==> config.mk <==
export PLATFORM = ihp-sg13g2
export DESIGN_NAME = serial_adder_controller
export DESIGN_NICKNAME = d
export VERILOG_FILES = /design/src/rtl/serial_adder_controller.sv
export SDC_FILE = /design/constraint.sdc
export NUM_CORES = 1
export LEC_CHECK = 0
export BUFFER_PORTS_ARGS = -buffer_cell sg13g2_buf_2
export CAP_MARGIN = 20
export CORE_MARGIN = 20
export CORE_UTILIZATION = 56
export CTS_CLUSTER_SIZE = 4
export DETAILED_ROUTE_END_ITERATION = 7
export PLACE_DENSITY = 0.81
export SETUP_SLACK_MARGIN = 0.02
export SYNTH_ARGS = -nofsm -noshare
export SYNTH_HDL_FRONTEND = slang
export SYNTH_HIERARCHICAL = 1
export SYNTH_SLANG_ARGS = --single-unit
==> constraint.sdc <==
create_clock -name clk -period 1 [get_ports clk]
set_input_delay 0 -clock clk [delete_from_list [all_inputs] [get_ports clk]]
set_output_delay 0 -clock clk [all_outputs]
set_load 0.01 [all_outputs]
==> src/rtl/serial_adder_controller.sv <==
// Bit-serial add/subtract unit: one full-adder cell built from two half adders,
// stepped LSB first over WIDTH cycles between valid/ready handshakes.

module half_adder (
    input  logic a_i,
    input  logic b_i,
    output logic s_o,
    output logic c_o
);
    assign s_o = a_i ^ b_i;
    assign c_o = a_i & b_i;
endmodule

module serial_adder_controller #(
    parameter int WIDTH = 8
) (
    input  logic             clk,
    input  logic             reset,
    input  logic             inValid,
    output logic             inReady,
    input  logic [WIDTH-1:0] a,
    input  logic [WIDTH-1:0] b,
    input  logic             subtract,
    output logic             outValid,
    input  logic             outReady,
    output logic [WIDTH-1:0] f,
    output logic             carryOut,
    output logic             overflow
);
    localparam int CW = $clog2(WIDTH);
    localparam logic [CW-1:0] LAST_BIT = CW'(WIDTH - 1);

    typedef enum logic [1:0] {
        IDLE = 2'd0,
        RUN  = 2'd1,
        DONE = 2'd2
    } state_t;

    state_t           state_q, state_d;
    logic [WIDTH-1:0] opa_q, opa_d;
    logic [WIDTH-1:0] opb_q, opb_d;
    logic [WIDTH-1:0] acc_q, acc_d;
    logic [WIDTH-1:0] f_q, f_d;
    logic [CW-1:0]    cnt_q, cnt_d;
    logic             carry_q, carry_d;
    logic             co_q, co_d;
    logic             ov_q, ov_d;

    logic s1_s, c1_s, sum_s, c2_s, carry_next_s;

    half_adder u_ha0 (.a_i(opa_q[0]), .b_i(opb_q[0]), .s_o(s1_s),  .c_o(c1_s));
    half_adder u_ha1 (.a_i(s1_s),     .b_i(carry_q),  .s_o(sum_s), .c_o(c2_s));
    assign carry_next_s = c1_s | c2_s;

    // Next-state and datapath update for the IDLE/RUN/DONE sequencer.
    always_comb begin
        state_d = state_q;
        opa_d   = opa_q;
        opb_d   = opb_q;
        acc_d   = acc_q;
        f_d     = f_q;
        cnt_d   = cnt_q;
        carry_d = carry_q;
        co_d    = co_q;
        ov_d    = ov_q;
        case (state_q)
            IDLE: begin
                if (inValid) begin
                    // Subtraction is a + ~b + 1: the +1 enters as the initial carry.
                    opa_d   = a;
                    opb_d   = subtract ? ~b : b;
                    carry_d = subtract;
                    cnt_d   = {CW{1'b0}};
                    state_d = RUN;
                end else begin
                    state_d = IDLE;
                end
            end
            RUN: begin
                acc_d   = {sum_s, acc_q[WIDTH-1:1]};
                opa_d   = {1'b0, opa_q[WIDTH-1:1]};
                opb_d   = {1'b0, opb_q[WIDTH-1:1]};
                carry_d = carry_next_s;
                if (cnt_q == LAST_BIT) begin
                    ov_d    = carry_q ^ carry_next_s;
                    f_d     = {sum_s, acc_q[WIDTH-1:1]};
                    co_d    = carry_next_s;
                    cnt_d   = {CW{1'b0}};
                    state_d = DONE;
                end else begin
                    cnt_d   = cnt_q + CW'(1);
                    state_d = RUN;
                end
            end
            DONE: begin
                if (outReady) begin
                    state_d = IDLE;
                end else begin
                    state_d = DONE;
                end
            end
            default: begin
                state_d = IDLE;
            end
        endcase
    end

    // State and datapath registers.
    always_ff @(posedge clk or posedge reset) begin
        if (reset) begin
            state_q <= IDLE;
            opa_q   <= {WIDTH{1'b0}};
            opb_q   <= {WIDTH{1'b0}};
            acc_q   <= {WIDTH{1'b0}};
            f_q     <= {WIDTH{1'b0}};
            cnt_q   <= {CW{1'b0}};
            carry_q <= 1'b0;
            co_q    <= 1'b0;
            ov_q    <= 1'b0;
        end else begin
            state_q <= state_d;
            opa_q   <= opa_d;
            opb_q   <= opb_d;
            acc_q   <= acc_d;
            f_q     <= f_d;
            cnt_q   <= cnt_d;
            carry_q <= carry_d;
            co_q    <= co_d;
            ov_q    <= ov_d;
        end
    end

    assign inReady  = (state_q == IDLE);
    assign outValid = (state_q == DONE);
    assign f        = f_q;
    assign carryOut = co_q;
    assign overflow = ov_q;

endmodule

==> ihp-sg13g2_excerpts/config.mk <==
# Excerpt of ihp-sg13g2/config.mk
# The design's config.mk overrides what is set with ?=.
export DONT_USE_CELLS += \
sg13g2_lgcp_1 \
sg13g2_sighold \
sg13g2_slgcp_1 \
sg13g2_dfrbp_2
export CORE_MARGIN ?= 17.5
export PLACE_DENSITY ?= 0.65
export MIN_ROUTING_LAYER    ?= Metal2
export MAX_ROUTING_LAYER    ?= Metal5
==> ihp-sg13g2_excerpts/tech.lef <==
# Excerpt of ihp-sg13g2/lef/sg13g2_tech.lef
LAYER Metal2
  TYPE ROUTING ;
  DIRECTION VERTICAL ;
  PITCH 0.48 ;
  WIDTH 0.20 ;
END Metal2
LAYER Metal3
  TYPE ROUTING ;
  DIRECTION HORIZONTAL ;
  PITCH 0.42 ;
  WIDTH 0.20 ;
END Metal3
LAYER Metal4
  TYPE ROUTING ;
  DIRECTION VERTICAL ;
  PITCH 0.48 ;
  WIDTH 0.20 ;
END Metal4
LAYER Metal5
  TYPE ROUTING ;
  DIRECTION HORIZONTAL ;
  PITCH 0.42 ;
  WIDTH 0.20 ;
END Metal5
# Excerpt of ihp-sg13g2/lef/sg13g2_stdcell.lef
SITE CoreSite
  CLASS CORE ;
  SIZE 0.48 BY 3.78 ;
END CoreSite
==> ihp-sg13g2_excerpts/setRC.tcl <==
# Excerpt of ihp-sg13g2/setRC.tcl
# Resistance in kohm and capacitance in pF, per um of wire. Final timing uses extracted values instead.
set_layer_rc -layer Metal2 -resistance 2.53519E-03 -capacitance 1.69121E-04
set_layer_rc -layer Metal3 -resistance 1.54329E-03 -capacitance 1.82832E-04
set_layer_rc -layer Metal4 -resistance 6.31424E-04 -capacitance 1.66454E-04
set_layer_rc -layer Metal5 -resistance 6.84051E-04 -capacitance 8.57431E-05
set_wire_rc -signal -resistance 2.07259E-03 -capacitance 1.73072E-04
set_wire_rc -clock -resistance 2.48603E-03 -capacitance 1.44812E-04
==> ihp-sg13g2_excerpts/cells.lib <==
/* Parts of the Liberty data used for synthesis and timing (excerpt, values as in the source).
   Cells: for some kinds of gate, the type with the most total area after synthesis (run 1). Some
   cells of the worst setup path after synthesis (run 1) are included. Some of that path's arcs have
   their delay table, with only the index points near the path's slews and loads. Where several
   tables fit an arc's edges, the slowest sets its delay; tables that set no delay on this path are
   left out. Other cells, attributes and tables are omitted. */
/* ihp-sg13g2/lib/sg13g2_stdcell_typ_1p20V_25C.lib */
library (sg13g2_stdcell_typ_1p20V_25C) {
  delay_model : table_lookup;
  capacitive_load_unit (1,pf);
  leakage_power_unit : "1pW";
  time_unit : "1ns";
  voltage_unit : "1V";
  input_threshold_pct_fall : 50;
  input_threshold_pct_rise : 50;
  nom_temperature : 25;
  nom_voltage : 1.2;
  output_threshold_pct_fall : 50;
  output_threshold_pct_rise : 50;
  slew_lower_threshold_pct_fall : 20;
  slew_lower_threshold_pct_rise : 20;
  slew_upper_threshold_pct_fall : 80;
  slew_upper_threshold_pct_rise : 80;
  operating_conditions (sg13g2_stdcell_typ_1p20V_25C) {
    process : 1;
    temperature : 25;
    voltage : 1.2;
  }
  lu_table_template (TIMING_DELAY_7x7ds1) {
    variable_1 : input_net_transition;
    variable_2 : total_output_net_capacitance;
  }
  cell (sg13g2_a22oi_1) {
    area : 10.8486;
    cell_leakage_power : 138.865;
    pin (Y) {
      direction : "output";
      function : "!((A1*A2)+(B1*B2))";
      max_capacitance : 0.3;
    }
    pin (A1) {
      direction : "input";
      capacitance : 0.00310361;
      rise_capacitance : 0.00308057;
      fall_capacitance : 0.00312665;
    }
    pin (A2) {
      direction : "input";
      capacitance : 0.00309569;
      rise_capacitance : 0.00314706;
      fall_capacitance : 0.00304433;
    }
    pin (B1) {
      direction : "input";
      capacitance : 0.00303787;
      rise_capacitance : 0.00317505;
      fall_capacitance : 0.0029007;
    }
    pin (B2) {
      direction : "input";
      capacitance : 0.00301539;
      rise_capacitance : 0.00307879;
      fall_capacitance : 0.002952;
    }
  }
  cell (sg13g2_and2_1) {
    area : 9.072;
    pin (X) {
      direction : "output";
      function : "(A*B)";
      max_capacitance : 0.3;
      timing () {
        related_pin : "A";
        timing_sense : positive_unate;
        timing_type : combinational;
        cell_rise (TIMING_DELAY_7x7ds1) {
          index_1 ("0.0186, 0.0966");
          index_2 ("0.001, 0.0234");
          values ( \
            "0.0662975, 0.135082", \
            "0.0984872, 0.168245" \
          );
        }
      }
    }
    pin (A) {
      direction : "input";
      capacitance : 0.00254256;
      rise_capacitance : 0.00254437;
      fall_capacitance : 0.00254074;
    }
    pin (B) {
      direction : "input";
      capacitance : 0.00253612;
      rise_capacitance : 0.0025895;
      fall_capacitance : 0.00248274;
    }
  }
  cell (sg13g2_and3_2) {
    area : 12.7008;
    pin (X) {
      direction : "output";
      function : "(A*B*C)";
      max_capacitance : 0.6;
      timing () {
        related_pin : "C";
        timing_sense : positive_unate;
        timing_type : combinational;
        cell_rise (TIMING_DELAY_7x7ds1) {
          index_1 ("0.0186, 0.0966");
          index_2 ("0.001, 0.0468");
          values ( \
            "0.125011, 0.213921", \
            "0.155033, 0.24422" \
          );
        }
      }
    }
    pin (A) {
      direction : "input";
      capacitance : 0.00255446;
      rise_capacitance : 0.00255073;
      fall_capacitance : 0.00255819;
    }
    pin (B) {
      direction : "input";
      capacitance : 0.00252396;
      rise_capacitance : 0.00257083;
      fall_capacitance : 0.00247709;
    }
    pin (C) {
      direction : "input";
      capacitance : 0.00252784;
      rise_capacitance : 0.00258596;
      fall_capacitance : 0.00246972;
    }
  }
  cell (sg13g2_buf_8) {
    area : 23.5872;
    pin (X) {
      direction : "output";
      function : "A";
      max_capacitance : 2.4;
      timing () {
        related_pin : "A";
        timing_sense : positive_unate;
        timing_type : combinational;
        cell_rise (TIMING_DELAY_7x7ds1) {
          index_1 ("0.0186, 0.0966");
          index_2 ("0.001, 0.1872");
          values ( \
            "0.0558704, 0.128711", \
            "0.0936785, 0.167695" \
          );
        }
      }
    }
    pin (A) {
      direction : "input";
      capacitance : 0.00856578;
      rise_capacitance : 0.00870885;
      fall_capacitance : 0.00842272;
    }
  }
  cell (sg13g2_dfrbpq_1) {
    area : 48.9888;
    cell_leakage_power : 510.516;
    pin (Q) {
      direction : "output";
      function : "IQ";
      max_capacitance : 0.3;
      timing () {
        related_pin : "CLK";
        timing_sense : non_unate;
        timing_type : rising_edge;
        cell_rise (TIMING_DELAY_7x7ds1) {
          index_1 ("0.0186, 0.0966, 0.174");
          index_2 ("0.001, 0.0234, 0.039");
          values ( \
            "0.156312, 0.221556, 0.264872", \
            "0.193883, 0.259702, 0.303134", \
            "0.219552, 0.28525, 0.328671" \
          );
        }
      }
    }
    pin (CLK) {
      direction : "input";
      capacitance : 0.00276968;
      rise_capacitance : 0.00296935;
      fall_capacitance : 0.00253673;
    }
    pin (D) {
      direction : "input";
      capacitance : 0.00141962;
      rise_capacitance : 0.00140953;
      fall_capacitance : 0.00142972;
    }
    pin (RESET_B) {
      direction : "input";
      capacitance : 0.00508666;
      rise_capacitance : 0.00509659;
      fall_capacitance : 0.00507838;
    }
    ff (IQ,IQN) {
      clear : "RESET_B'";
      clocked_on : "CLK";
      next_state : "D";
    }
  }
  cell (sg13g2_mux2_1) {
    area : 18.144;
    cell_leakage_power : 246.339;
    pin (X) {
      direction : "output";
      function : "(!S*A0)+(S*A1)";
      max_capacitance : 0.3;
      timing () {
        related_pin : "S";
        timing_sense : negative_unate;
        timing_type : combinational;
        when : "(A0 * !A1)";
        cell_fall (TIMING_DELAY_7x7ds1) {
          index_1 ("0.0186, 0.0966");
          index_2 ("0.001, 0.0234");
          values ( \
            "0.138607, 0.204684", \
            "0.171992, 0.237997" \
          );
        }
      }
    }
    pin (A0) {
      direction : "input";
      capacitance : 0.00278055;
      rise_capacitance : 0.00282301;
      fall_capacitance : 0.00273808;
    }
    pin (A1) {
      direction : "input";
      capacitance : 0.00288461;
      rise_capacitance : 0.0029269;
      fall_capacitance : 0.00284232;
    }
    pin (S) {
      direction : "input";
      capacitance : 0.00505031;
      rise_capacitance : 0.00509659;
      fall_capacitance : 0.00500403;
    }
  }
  cell (sg13g2_o21ai_1) {
    area : 9.072;
    cell_leakage_power : 126.64;
    pin (Y) {
      direction : "output";
      function : "!((A1+A2)*B1)";
      max_capacitance : 0.3;
    }
    pin (A1) {
      direction : "input";
      capacitance : 0.00337155;
      rise_capacitance : 0.00346418;
      fall_capacitance : 0.00327892;
    }
    pin (A2) {
      direction : "input";
      capacitance : 0.0033406;
      rise_capacitance : 0.00352754;
      fall_capacitance : 0.00315366;
    }
    pin (B1) {
      direction : "input";
      capacitance : 0.00320963;
      rise_capacitance : 0.00329962;
      fall_capacitance : 0.00311964;
    }
  }
  cell (sg13g2_xor2_1) {
    area : 14.5152;
    cell_leakage_power : 184.817;
    pin (X) {
      direction : "output";
      function : "(A^B)";
      max_capacitance : 0.3;
    }
    pin (A) {
      direction : "input";
      capacitance : 0.00574527;
      rise_capacitance : 0.00581365;
      fall_capacitance : 0.00567688;
    }
    pin (B) {
      direction : "input";
      capacitance : 0.00513561;
      rise_capacitance : 0.00521677;
      fall_capacitance : 0.00505445;
    }
  }
}
# == The excerpt's cells in the synthesized netlist (run 1) ==
# synth_cells_by_type
cell,count,area_um2
dfrbpq_1,39,1910.6
mux2_1,19,344.7
o21ai_1,28,254.0
a22oi_1,14,151.9
xor2_1,7,101.6
and2_1,3,27.2
buf_8,1,23.6
and3_2,1,12.7
types not in the excerpt (16),62,567.9
all cells,174,3394.2

# == Slew, load and delay along the worst setup path after synthesis (run 1) ==
# Ideal clock, no wire load.
# synth_launch
path_kind,register to register
launch_clk_at_ns,0.0000
# synth_arcs
cell,pins,edge_in_out,in_slew_ns,load_cap_pF,arc_delay_ns,out_arrival_ns
dfrbpq_1,CLK -> Q,rise -> rise,0.0000,0.0167,0.1931,0.1931
and2_1,A -> X,rise -> rise,0.0776,0.0086,0.1142,0.3073
and3_2,C -> X,rise -> rise,0.0496,0.0138,0.1618,0.4692
buf_8,A -> X,rise -> rise,0.0550,0.0481,0.0921,0.5613
mux2_1,S -> X,rise -> fall,0.0386,0.0014,0.1484,0.7097
# synth_path_end
t_arrival_ns,0.7097
t_required_ns,0.8780
slack_ns,0.1683

==> results of run 1 <==
-- where the power goes --
group	internal [W]	switching, W	total [W]
sequential	0.00308	0.000277	0.00336
combinational	0.000841	0.000677	0.00152
clock	0.000332	0.000326	0.000658
total	0.00426	0.00128	0.00554
-- tightest hold or removal path: cells and delay by family --
kind	cells	cell delay (ns)
AOI/OAI and AO/OA	1	0.06
and+or+nand+nor	1	0.06
buffers and inverters	1	0.10
-- area by class of cell --
cell class	instances	area, µm²	area share [%]
clock buffer	9	131	3.28
clock inverter	1	5.44	0.137
inverter	8	43.5	1.09
multi-input combinational	116	1330	33.5
sequential	39	1910	48.1
timing repair buffer	59	552	13.9
-- kinds of logic after synthesis --
| logic type | after synthesis |
|---|---|
| and+or+nand+nor | 42 |
| muxes | 19 |
| AOI/OAI and AO/OA | 44 |
| xor gates and xnor gates | 11 |
| DFF | 39 |
| buffers and inverters | 19 |
-- through the flow --
| stage | power [W] | hold slack [ns] |
|---|---|---|
| after floorplan | 0.00440 | 0.110 |
| after global placement | 0.00479 | 0.176 |
| after detailed placement | 0.00487 | 0.191 |
| after CTS | 0.00555 | 0.0283 |
| after global routing | 0.00583 | 0.0320 |
| final | 0.00554 | 0.0383 |
-- final timing paths --
check                              start        to  slack [ns]
max in group asynchronous          reset  opa_q[3]        0.51
min in group asynchronous          reset      f[6]        0.22
worst min register to register  opb_q[7]  opb_q[7]        0.30
worst min-delay path             inValid  opb_q[7]        0.04
worst max register to register  cnt_q[1]      f[7]        0.09
worst max-delay path            cnt_q[1]      f[7]        0.09
-- cell usage in the layout (no fill, tap or decap), types with 9 or more instances in the layout --
cell	n
sg13g2_nor2b_1	11
sg13g2_a22oi_1	14
sg13g2_o21ai_1	28
sg13g2_inv_1	9
sg13g2_buf_1	17
sg13g2_mux2_1	19
sg13g2_dfrbpq_1	37
sg13g2_buf_2	36
sg13g2_buf_4	11
-- sequential cells by signal, summed over array words and instances (netlist names) --
register  flops
cnt_q         3
f             8
opa_q         8
carry_q       1
opb_q         8
overflow      1
state_q       2
carryOut      1
acc_q         7
-- layer usage --
| layer | global-route usage, % | share of wire (%) |
|---|---|---|
| Metal2 | 15.8 | 57 |
| Metal3 | 9.68 | 42 |
| Metal4 | 0 | 1.3 |
| Metal5 | 0 | 0 |
-- repair_timing --
item | in CTS | in global routing
endpoints found under the setup margin | 0 | 19
gates resized for setup | 0 | 7
hold buffers | 3 | 0
hold endpoints to repair | 3 | 0
==> flow_summary.ini, run 1 <==
[setup_path]
path_class = flip-flop to flip-flop
data_arrival_time_of_the_critical_path_ns = 1.01
timing.critical_path.to_type = flip-flop
critical_path_cell_count = 4
critical-path-top-delay-family = simple AND/OR/NAND/NOR gates
worstPathBufferInverterCount = 1
nature_of_the_critical_path_startpoint = flip-flop
path_cells = and2_2 -> and3_2 -> buf_8 -> mux2_1
largest_stage_delay_on_the_critical_path_ns = 0.21
cp_data_required_time_ns = 1.10
rr_worst_depth = 4
path_max_fanout = 8
crit_slowest_cell = sg13g2_dfrbpq_2

[timing]
timing.final.max_slew_violations = 0
finalSetupViolCount = 0
min_period_over_period_pct = 91.2
post-route-worst-setup-slack_ns = 0.0879
timing.setup.tns_ns = 0
max_freq_ghz = 1.10
max_slew.worst_pin.slew_ns = 0.231
drv_fanout = 0
finClkSkew_ns = 0.00289
minimum_clock_period_ns = 0.912
grt_setup_unrepaired = true
final_hold_viol_count = 0
max-slew-margin-rel_pct = 90.8

[logic_synthesis]
synthesis.area_per_instance_um2 = 19.5
synth-xor-area-share_pct = 4.70
fraction_of_the_mapped_netlist_area_in_simple_logic_gates_pct = 11.7
synth.top_cells.by_count = sg13g2_dfrbpq_1 (39), sg13g2_o21ai_1 (28), sg13g2_mux2_1 (19)
synthCells = 174
unique_masters_post_synth = 24
complex_gate_fraction_of_the_synthesized_area_pct = 12.7
synth_sequential_area_ratio_pct = 56.3
yosys_warnings = 5
muxShareOfSynthArea_pct = 10.2
synthTopCellsByArea = sg13g2_dfrbpq_1 (56%), sg13g2_mux2_1 (10%), sg13g2_o21ai_1 (7.5%)
synth_comb_area_leader = compound AO/OA/AOI/OAI gates
synth_area_um2 = 3390
synth.largest_area_cell = sg13g2_dfrbpq_1
ys.flop_type = sg13g2_dfrbpq_1
total_of_flip_flops_plus_latches_after_synthesis = 39
synth_fp_nets = 195
synthMostInstantiatedCell = sg13g2_dfrbpq_1
synth_largest_type_area_fraction_pct = 56.3

[die]
die_h_um = 118
n_tap_cell = 0
top_level_ports = 33
placement_rows = 19
die-area_um2 = 13900
die-width_um = 118
start_util_pct = 61.2
design.core.area_um2 = 5550

[flow_run]
drv.max_cap_violation_count = 0

[finish]
finish.cell_count_without_fillers = 232
layout.nets = 254
fill_cells = 264
drive_gt1_share_pct = 23.3
insertedDiodeCount = 0
postLayoutCoreUtil_pct = 71.7
synthToLayoutAreaGrowth_pct = 17.2
finalInstanceArea_um2 = 3980

[global_route]
grt_first_pass_wirelength_um = 9470
grt_start_max_net_pins = 9
number_of_global_route_vias_before_repair = 1561
groute.usage.overall_pct = 6.18
global_route.overflow_total = 0
antenna_found_initial = 0

[placement]
globalplace.congestion = 0.508
placement.cell_area_um2 = 3780
port_buffers = 32
hpwlAfterDp_um = 4410
numPlacedInstances = 219
dpl_worst_slack_ns = 0.0577

[clocking]
htree_num_levels = 3
cts-root-to-sink-buffers = 2
clock-sinks = 39
tritoncts = done
cts_made_buffers = 9
clockRootBuffer = sg13g2_buf_4
worst_skew_pair.late_latency_ns = 0.22
cts_setup_buffers = 0
clk_transition_reported_paths_ns = 0.04

[detailed_routing]
drtIter0Drc = 101
drtPass1Iterations = 4
wl_metal4_um = 77
via_count = 1413
wl_per_cell_um = 24.8
detail_route.drc_violations = 0
antenna_left = 0
routed_wl_um = 5750
wirelength_metal2_um = 3260
detailroute.wirelength.metal3_um = 2410
drt-vias-per-instance = 6.09

[power]
power-per-cell-area_nw_per_um2 = 1390
leak_pwr_nw = 123
power.ir.vdd_worst_v = 0.00757

[worst_hold_path]
hold_path_depth = 3
type_of_the_worst_min_delay_path = input pin to flip-flop

[outcome]
outcome = finished, final reports clean
No activity file was read; power rests on OpenSTA's default activity.
==> run 2: changes to the inputs <==
- RECOVER_POWER: default -> 50
==> flow_summary.ini, run 2 (same netlist as run 1, synthesis figures left out) <==
[power]
power-per-cell-area_nw_per_um2 = 1390
power_w = 0.00551
power.ir.vdd_worst_v = 0.00757
leak_pwr_nw = 122

[timing]
max_slew.worst_pin.slew_ns = 0.231
min_period_over_period_pct = 91.6
timing.final.max_slew_violations = 0
finalSetupViolCount = 0
max_freq_ghz = 1.09
max-slew-margin-rel_pct = 90.8
final_hold_viol_count = 0
drv_fanout = 0
finClkSkew_ns = 0.00294
grt_setup_unrepaired = true
worst_hold_slack_ns = 0.0386
post-route-worst-setup-slack_ns = 0.0843
minimum_clock_period_ns = 0.916
timing.setup.tns_ns = 0

[die]
start_util_pct = 61.2
die-area_um2 = 13900
die-width_um = 118
die_h_um = 118
design.core.area_um2 = 5550
n_tap_cell = 0
top_level_ports = 33
placement_rows = 19

[setup_path]
path_class = flip-flop to flip-flop
data_arrival_time_of_the_critical_path_ns = 1.02
largest_stage_delay_on_the_critical_path_ns = 0.21
path_cells = and2_2 -> and3_2 -> buf_8 -> mux2_1
worstPathBufferInverterCount = 1
critical-path-top-delay-family = simple AND/OR/NAND/NOR gates
nature_of_the_critical_path_startpoint = flip-flop
timing.critical_path.to_type = flip-flop
crit_slowest_cell = sg13g2_dfrbpq_2
path_max_fanout = 8
cp_data_required_time_ns = 1.10

[clocking]
clk_transition_reported_paths_ns = 0.04
cts-root-to-sink-buffers = 2
worst_skew_pair.late_latency_ns = 0.22
htree_num_levels = 3
clock-sinks = 39
cts_made_buffers = 9
clockRootBuffer = sg13g2_buf_4
tritoncts = done
cts_setup_buffers = 0

[detailed_routing]
drtPass1Iterations = 4
wl_per_cell_um = 24.7
drt-vias-per-instance = 6.14
drtIter0Drc = 88
routed_wl_um = 5740
detail_route.drc_violations = 0
via_count = 1424
antenna_left = 0

[global_route]
groute.usage.overall_pct = 6.18
global_route.overflow_total = 0
grt_start_max_net_pins = 9
number_of_global_route_vias_before_repair = 1561
grt_first_pass_wirelength_um = 9470
antenna_found_initial = 0

[finish]
area_used_by_multi_input_combinational_logic_um2 = 1330
sequential_standard_cell_area_um2 = 1910
finish.cell_count_without_fillers = 232
fill_cells = 269
drive_gt1_share_pct = 20.7
commonest_non_fill_non_tap_cells_in_the_layout = sg13g2_dfrbpq_1 (37), sg13g2_buf_2 (30), sg13g2_o21ai_1 (28), sg13g2_buf_1 (23), sg13g2_mux2_1 (19)
synthToLayoutAreaGrowth_pct = 16.8
layout_commonest_cell = sg13g2_dfrbpq_1
layout.nets = 254
insertedDiodeCount = 0

[outcome]
outcome = finished, final reports clean

[flow_run]
drv.max_cap_violation_count = 0

[placement]
dpl_worst_slack_ns = 0.0577
port_buffers = 32
numPlacedInstances = 219
globalplace.congestion = 0.508
hpwlAfterDp_um = 4410

[worst_hold_path]
type_of_the_worst_min_delay_path = input pin to flip-flop
-- run 2: cell count changes in the layout (fill, tap and decap cells not counted) --
cell | previous run | this run
sg13g2_buf_2 | 36 | 30
sg13g2_buf_1 | 17 | 23
-- run 2: area by class of cell --
class,instances,share of cell area (%)
multi-input combinational,116,33.6
sequential,39,48.3
clock buffer,9,3.29
inverter,8,1.10
timing repair buffer,59,13.6
clock inverter,1,0.137
-- run 2: final timing paths --
check | to | start | cells past startpoint | slack [ns]
min in group asynchronous | f[6] | reset | 3 | 0.22
max in group asynchronous | opa_q[3] | reset | 4 | 0.51
worst min-delay path | opb_q[7] | inValid | 3 | 0.04
worst max-delay path | f[2] | cnt_q[1] | 4 | 0.08
worst max register to register | f[2] | cnt_q[1] | 4 | 0.08
worst min register to register | opb_q[7] | opb_q[7] | 2 | 0.30
-- run 2: metal layers --
| metal | GRT usage [%] | up-vias | wire (µm) |
|---|---|---|---|
| Metal3 | 9.68 | 18 | 2410 |
| Metal1 | - | 751 | - |
| Metal2 | 15.8 | 655 | 3250 |
| Metal5 | 0 | - | 0 |
| Metal4 | 0 | 0 | 77 |
-- run 2: per-stage QoR --
stage | instance area (µm²) | util [%]
6_report | 3970 | 71.5
5_1_grt | 3970 | 71.5
4_1_cts | 3960 | 71.4
3_5_place_dp | 3780 | 68.0
3_3_place_gp | 3780 | 68.0
2_1_floorplan | 3390 | -
-- run 2: worst reg2reg max path, stage by stage, from the launching register on --
cell and delay (ns):
sg13g2_dfrbpq_2 0.21, sg13g2_and2_2 0.13, sg13g2_and3_2 0.20, sg13g2_buf_8 0.11, sg13g2_mux2_1 0.16
-- run 2: report_power, final --
part | internal, W | total, W | switching [W]
logic | 0.000819 | 0.00150 | 0.000680
registers | 0.00308 | 0.00336 | 0.000274
clock network | 0.000332 | 0.000658 | 0.000325
-- run 2: repair_timing --
action | 4_1_cts | 5_1_grt
setup endpoints to repair | 0 | 19
hold endpoints to repair | 3 | 0
resized for setup | 0 | 7
hold buffers | 3 | 0
==> run 3: changes to the inputs <==
- BUFFER_PORTS_ARGS: -buffer_cell sg13g2_buf_2 -> -buffer_cell sg13g2_buf_4
- CORE_UTILIZATION: 56 -> 55
- PLACE_DENSITY: 0.81 -> 0.8
- SLEW_MARGIN: default -> 15
- SYNTH_HIERARCHICAL: 1 -> default
==> flow_summary.ini, run 3 <==
[clocking]
cts_made_buffers = 9
clockRootBuffer = sg13g2_buf_4
tritoncts = done
cts-root-to-sink-buffers = 2
clock-sinks = 39
worst_skew_pair.late_latency_ns = 0.22
clk_transition_reported_paths_ns = 0.04
htree_num_levels = 3

[finish]
drive_gt1_share_pct = 19.0
sequential_standard_cell_area_um2 = 1910
finalInstanceArea_um2 = 4120
layout_commonest_cell = sg13g2_dfrbpq_1
area_used_by_multi_input_combinational_logic_um2 = 1300
layout.nets = 253
fill_cells = 251
insertedDiodeCount = 0
synthToLayoutAreaGrowth_pct = 22.7
commonest_non_fill_non_tap_cells_in_the_layout = sg13g2_dfrbpq_1 (39), sg13g2_o21ai_1 (37), sg13g2_buf_4 (34), sg13g2_buf_1 (25), sg13g2_mux2_1 (19)

[die]
placement_rows = 19
design.core.area_um2 = 5580
start_util_pct = 60.2
die-area_um2 = 14000
n_tap_cell = 0
top_level_ports = 33
die-width_um = 118
die_h_um = 118

[placement]
hpwlAfterDp_um = 4550
port_buffers = 32
placement.cell_area_um2 = 3910
globalplace.congestion = 0.489

[timing]
grt_setup_unrepaired = false
max_freq_ghz = 1.06
final_hold_viol_count = 0
minimum_clock_period_ns = 0.941
timing.setup.tns_ns = 0
max_slew.worst_pin.slew_ns = 0.234
min_period_over_period_pct = 94.1
finClkSkew_ns = 0.00497
max-slew-margin-rel_pct = 90.7
timing.final.max_slew_violations = 0
drv_fanout = 0
finalSetupViolCount = 0

[power]
leak_pwr_nw = 119
power_w = 0.00548
sw_frac_of_total_pct = 22.9
combPwrFrac_pct = 27.9
seqPwrFrac_pct = 60.1
power.ir.vdd_worst_v = 0.0108
switching_power_w = 0.00125
power.share.clock_pct = 12.0
power-per-cell-area_nw_per_um2 = 1330
internal_power_w = 0.00422

[detailed_routing]
detail_route.drc_violations = 0
routed_wl_um = 5960
drtIter0Drc = 77
detailroute.wirelength.metal3_um = 2330
wirelength_metal2_um = 3490
wl_metal4_um = 140
drtPass1Iterations = 5
drt-vias-per-instance = 6.18
wl_per_cell_um = 25.8
via_count = 1428
routed.top_layer = Metal4
antenna_left = 0

[logic_synthesis]
synthCells = 168
synth_area_um2 = 3360
synth_largest_type_area_fraction_pct = 56.9
synth.largest_area_cell = sg13g2_dfrbpq_1
synth_sequential_area_ratio_pct = 56.9
synth_fp_nets = 189
synthesis.area_per_instance_um2 = 20.0
yosys_warnings = 1
synth.top_cells.by_count = sg13g2_dfrbpq_1 (39), sg13g2_o21ai_1 (37), sg13g2_mux2_1 (19)
ys.flop_type = sg13g2_dfrbpq_1
total_of_flip_flops_plus_latches_after_synthesis = 39
unique_masters_post_synth = 25
synthTopCellsByArea = sg13g2_dfrbpq_1 (57%), sg13g2_mux2_1 (10%), sg13g2_o21ai_1 (10%)
synthMostInstantiatedCell = sg13g2_dfrbpq_1

[global_route]
grt_start_max_net_pins = 9
antenna_found_initial = 0
grt_first_pass_wirelength_um = 9440
number_of_global_route_vias_before_repair = 1445
global_route.overflow_total = 0
groute.usage.overall_pct = 6.14

[worst_hold_path]
type_of_the_worst_min_delay_path = input pin to flip-flop
hold_crit_start = inValid

[setup_path]
worst_r2r_startpoint = cnt_q[1]
path_class = flip-flop to flip-flop
timing.reg2reg.setup_slack_ns = 0.06
timing.critical_path.to_type = flip-flop
cp_data_required_time_ns = 1.10
nature_of_the_critical_path_startpoint = flip-flop
path_max_fanout = 8
critPathLaunch = cnt_q[1]
data_arrival_time_of_the_critical_path_ns = 1.04

[flow_run]
drv.max_cap_violation_count = 0

[outcome]
outcome = finished, final reports clean
[run 3: critical path, cell delays in order, from the launching register on]
cell and delay, ns:
sg13g2_dfrbpq_1 0.23, sg13g2_and2_1 0.14, sg13g2_and3_2 0.19, sg13g2_buf_8 0.10
sg13g2_mux2_1 0.16
[run 3: worst paths after layout]
check | end | depth (start not counted)
setup reg to reg | f[7] | 4
hold / removal | carry_q | 4
max in group asynchronous | opa_q[6] | 3
hold reg to reg | opa_q[1] | 2
min in group asynchronous | f[5] | 2
setup / recovery | f[7] | 4
[run 3: power groups by stage]
stage / clock, W / combinational (W) / sequential, W
3_3_place_gp: 0 / 0.00147 / 0.00330
6_report: 0.000656 / 0.00153 / 0.00329
3_5_place_dp: 0 / 0.00151 / 0.00334
2_1_floorplan: 0 / 0.00101 / 0.00328
4_1_cts: 0.000674 / 0.00157 / 0.00330
5_1_grt: 0.000731 / 0.00167 / 0.00334
[run 3: what timing repair did]
item,4_1_cts,5_1_grt
pin swaps,1,0
gates resized for setup,1,2
setup endpoints to repair,6,4
hold buffers,3,0
endpoints found under the hold margin,3,0
setup buffers,3,0
[run 3: per-layer routing]
layer | vias to the layer above | GRT usage, %
Metal1 | 753 | -
Metal2 | 648 | 16.9
Metal3 | 27 | 8.72
Metal4 | 0 | 0
Metal5 | - | 0
[run 3: area by class of cell]
class / count / share of cell area (%)
sequential: 39 / 46.3
clock inverter: 1 / 0.132
inverter: 5 / 0.660
multi-input combinational: 112 / 31.4
clock buffer: 9 / 3.17
timing repair buffer: 65 / 18.3
[run 3: through the flow]
stage	util (%)	hold slack (ns)	setup WS [ns]	cells
finish	73.8	0.0475	0.0587	231
global route	73.8	0.0385	0.0269	231
floorplan	-	0.110	0.113	168
detailed placement	70.0	0.190	0.00977	215
global placement	70.0	0.191	0.0916	215
CTS	73.7	0.0387	0.0237	231
[run 3: cell families after synthesis]
family	synth area share [%]
muxes	10.3
AOI/OAI and AO/OA	15.9
and+or+nand+nor	7.99
DFF	56.9
xor gates and xnor gates	4.32
buffers and inverters	4.70
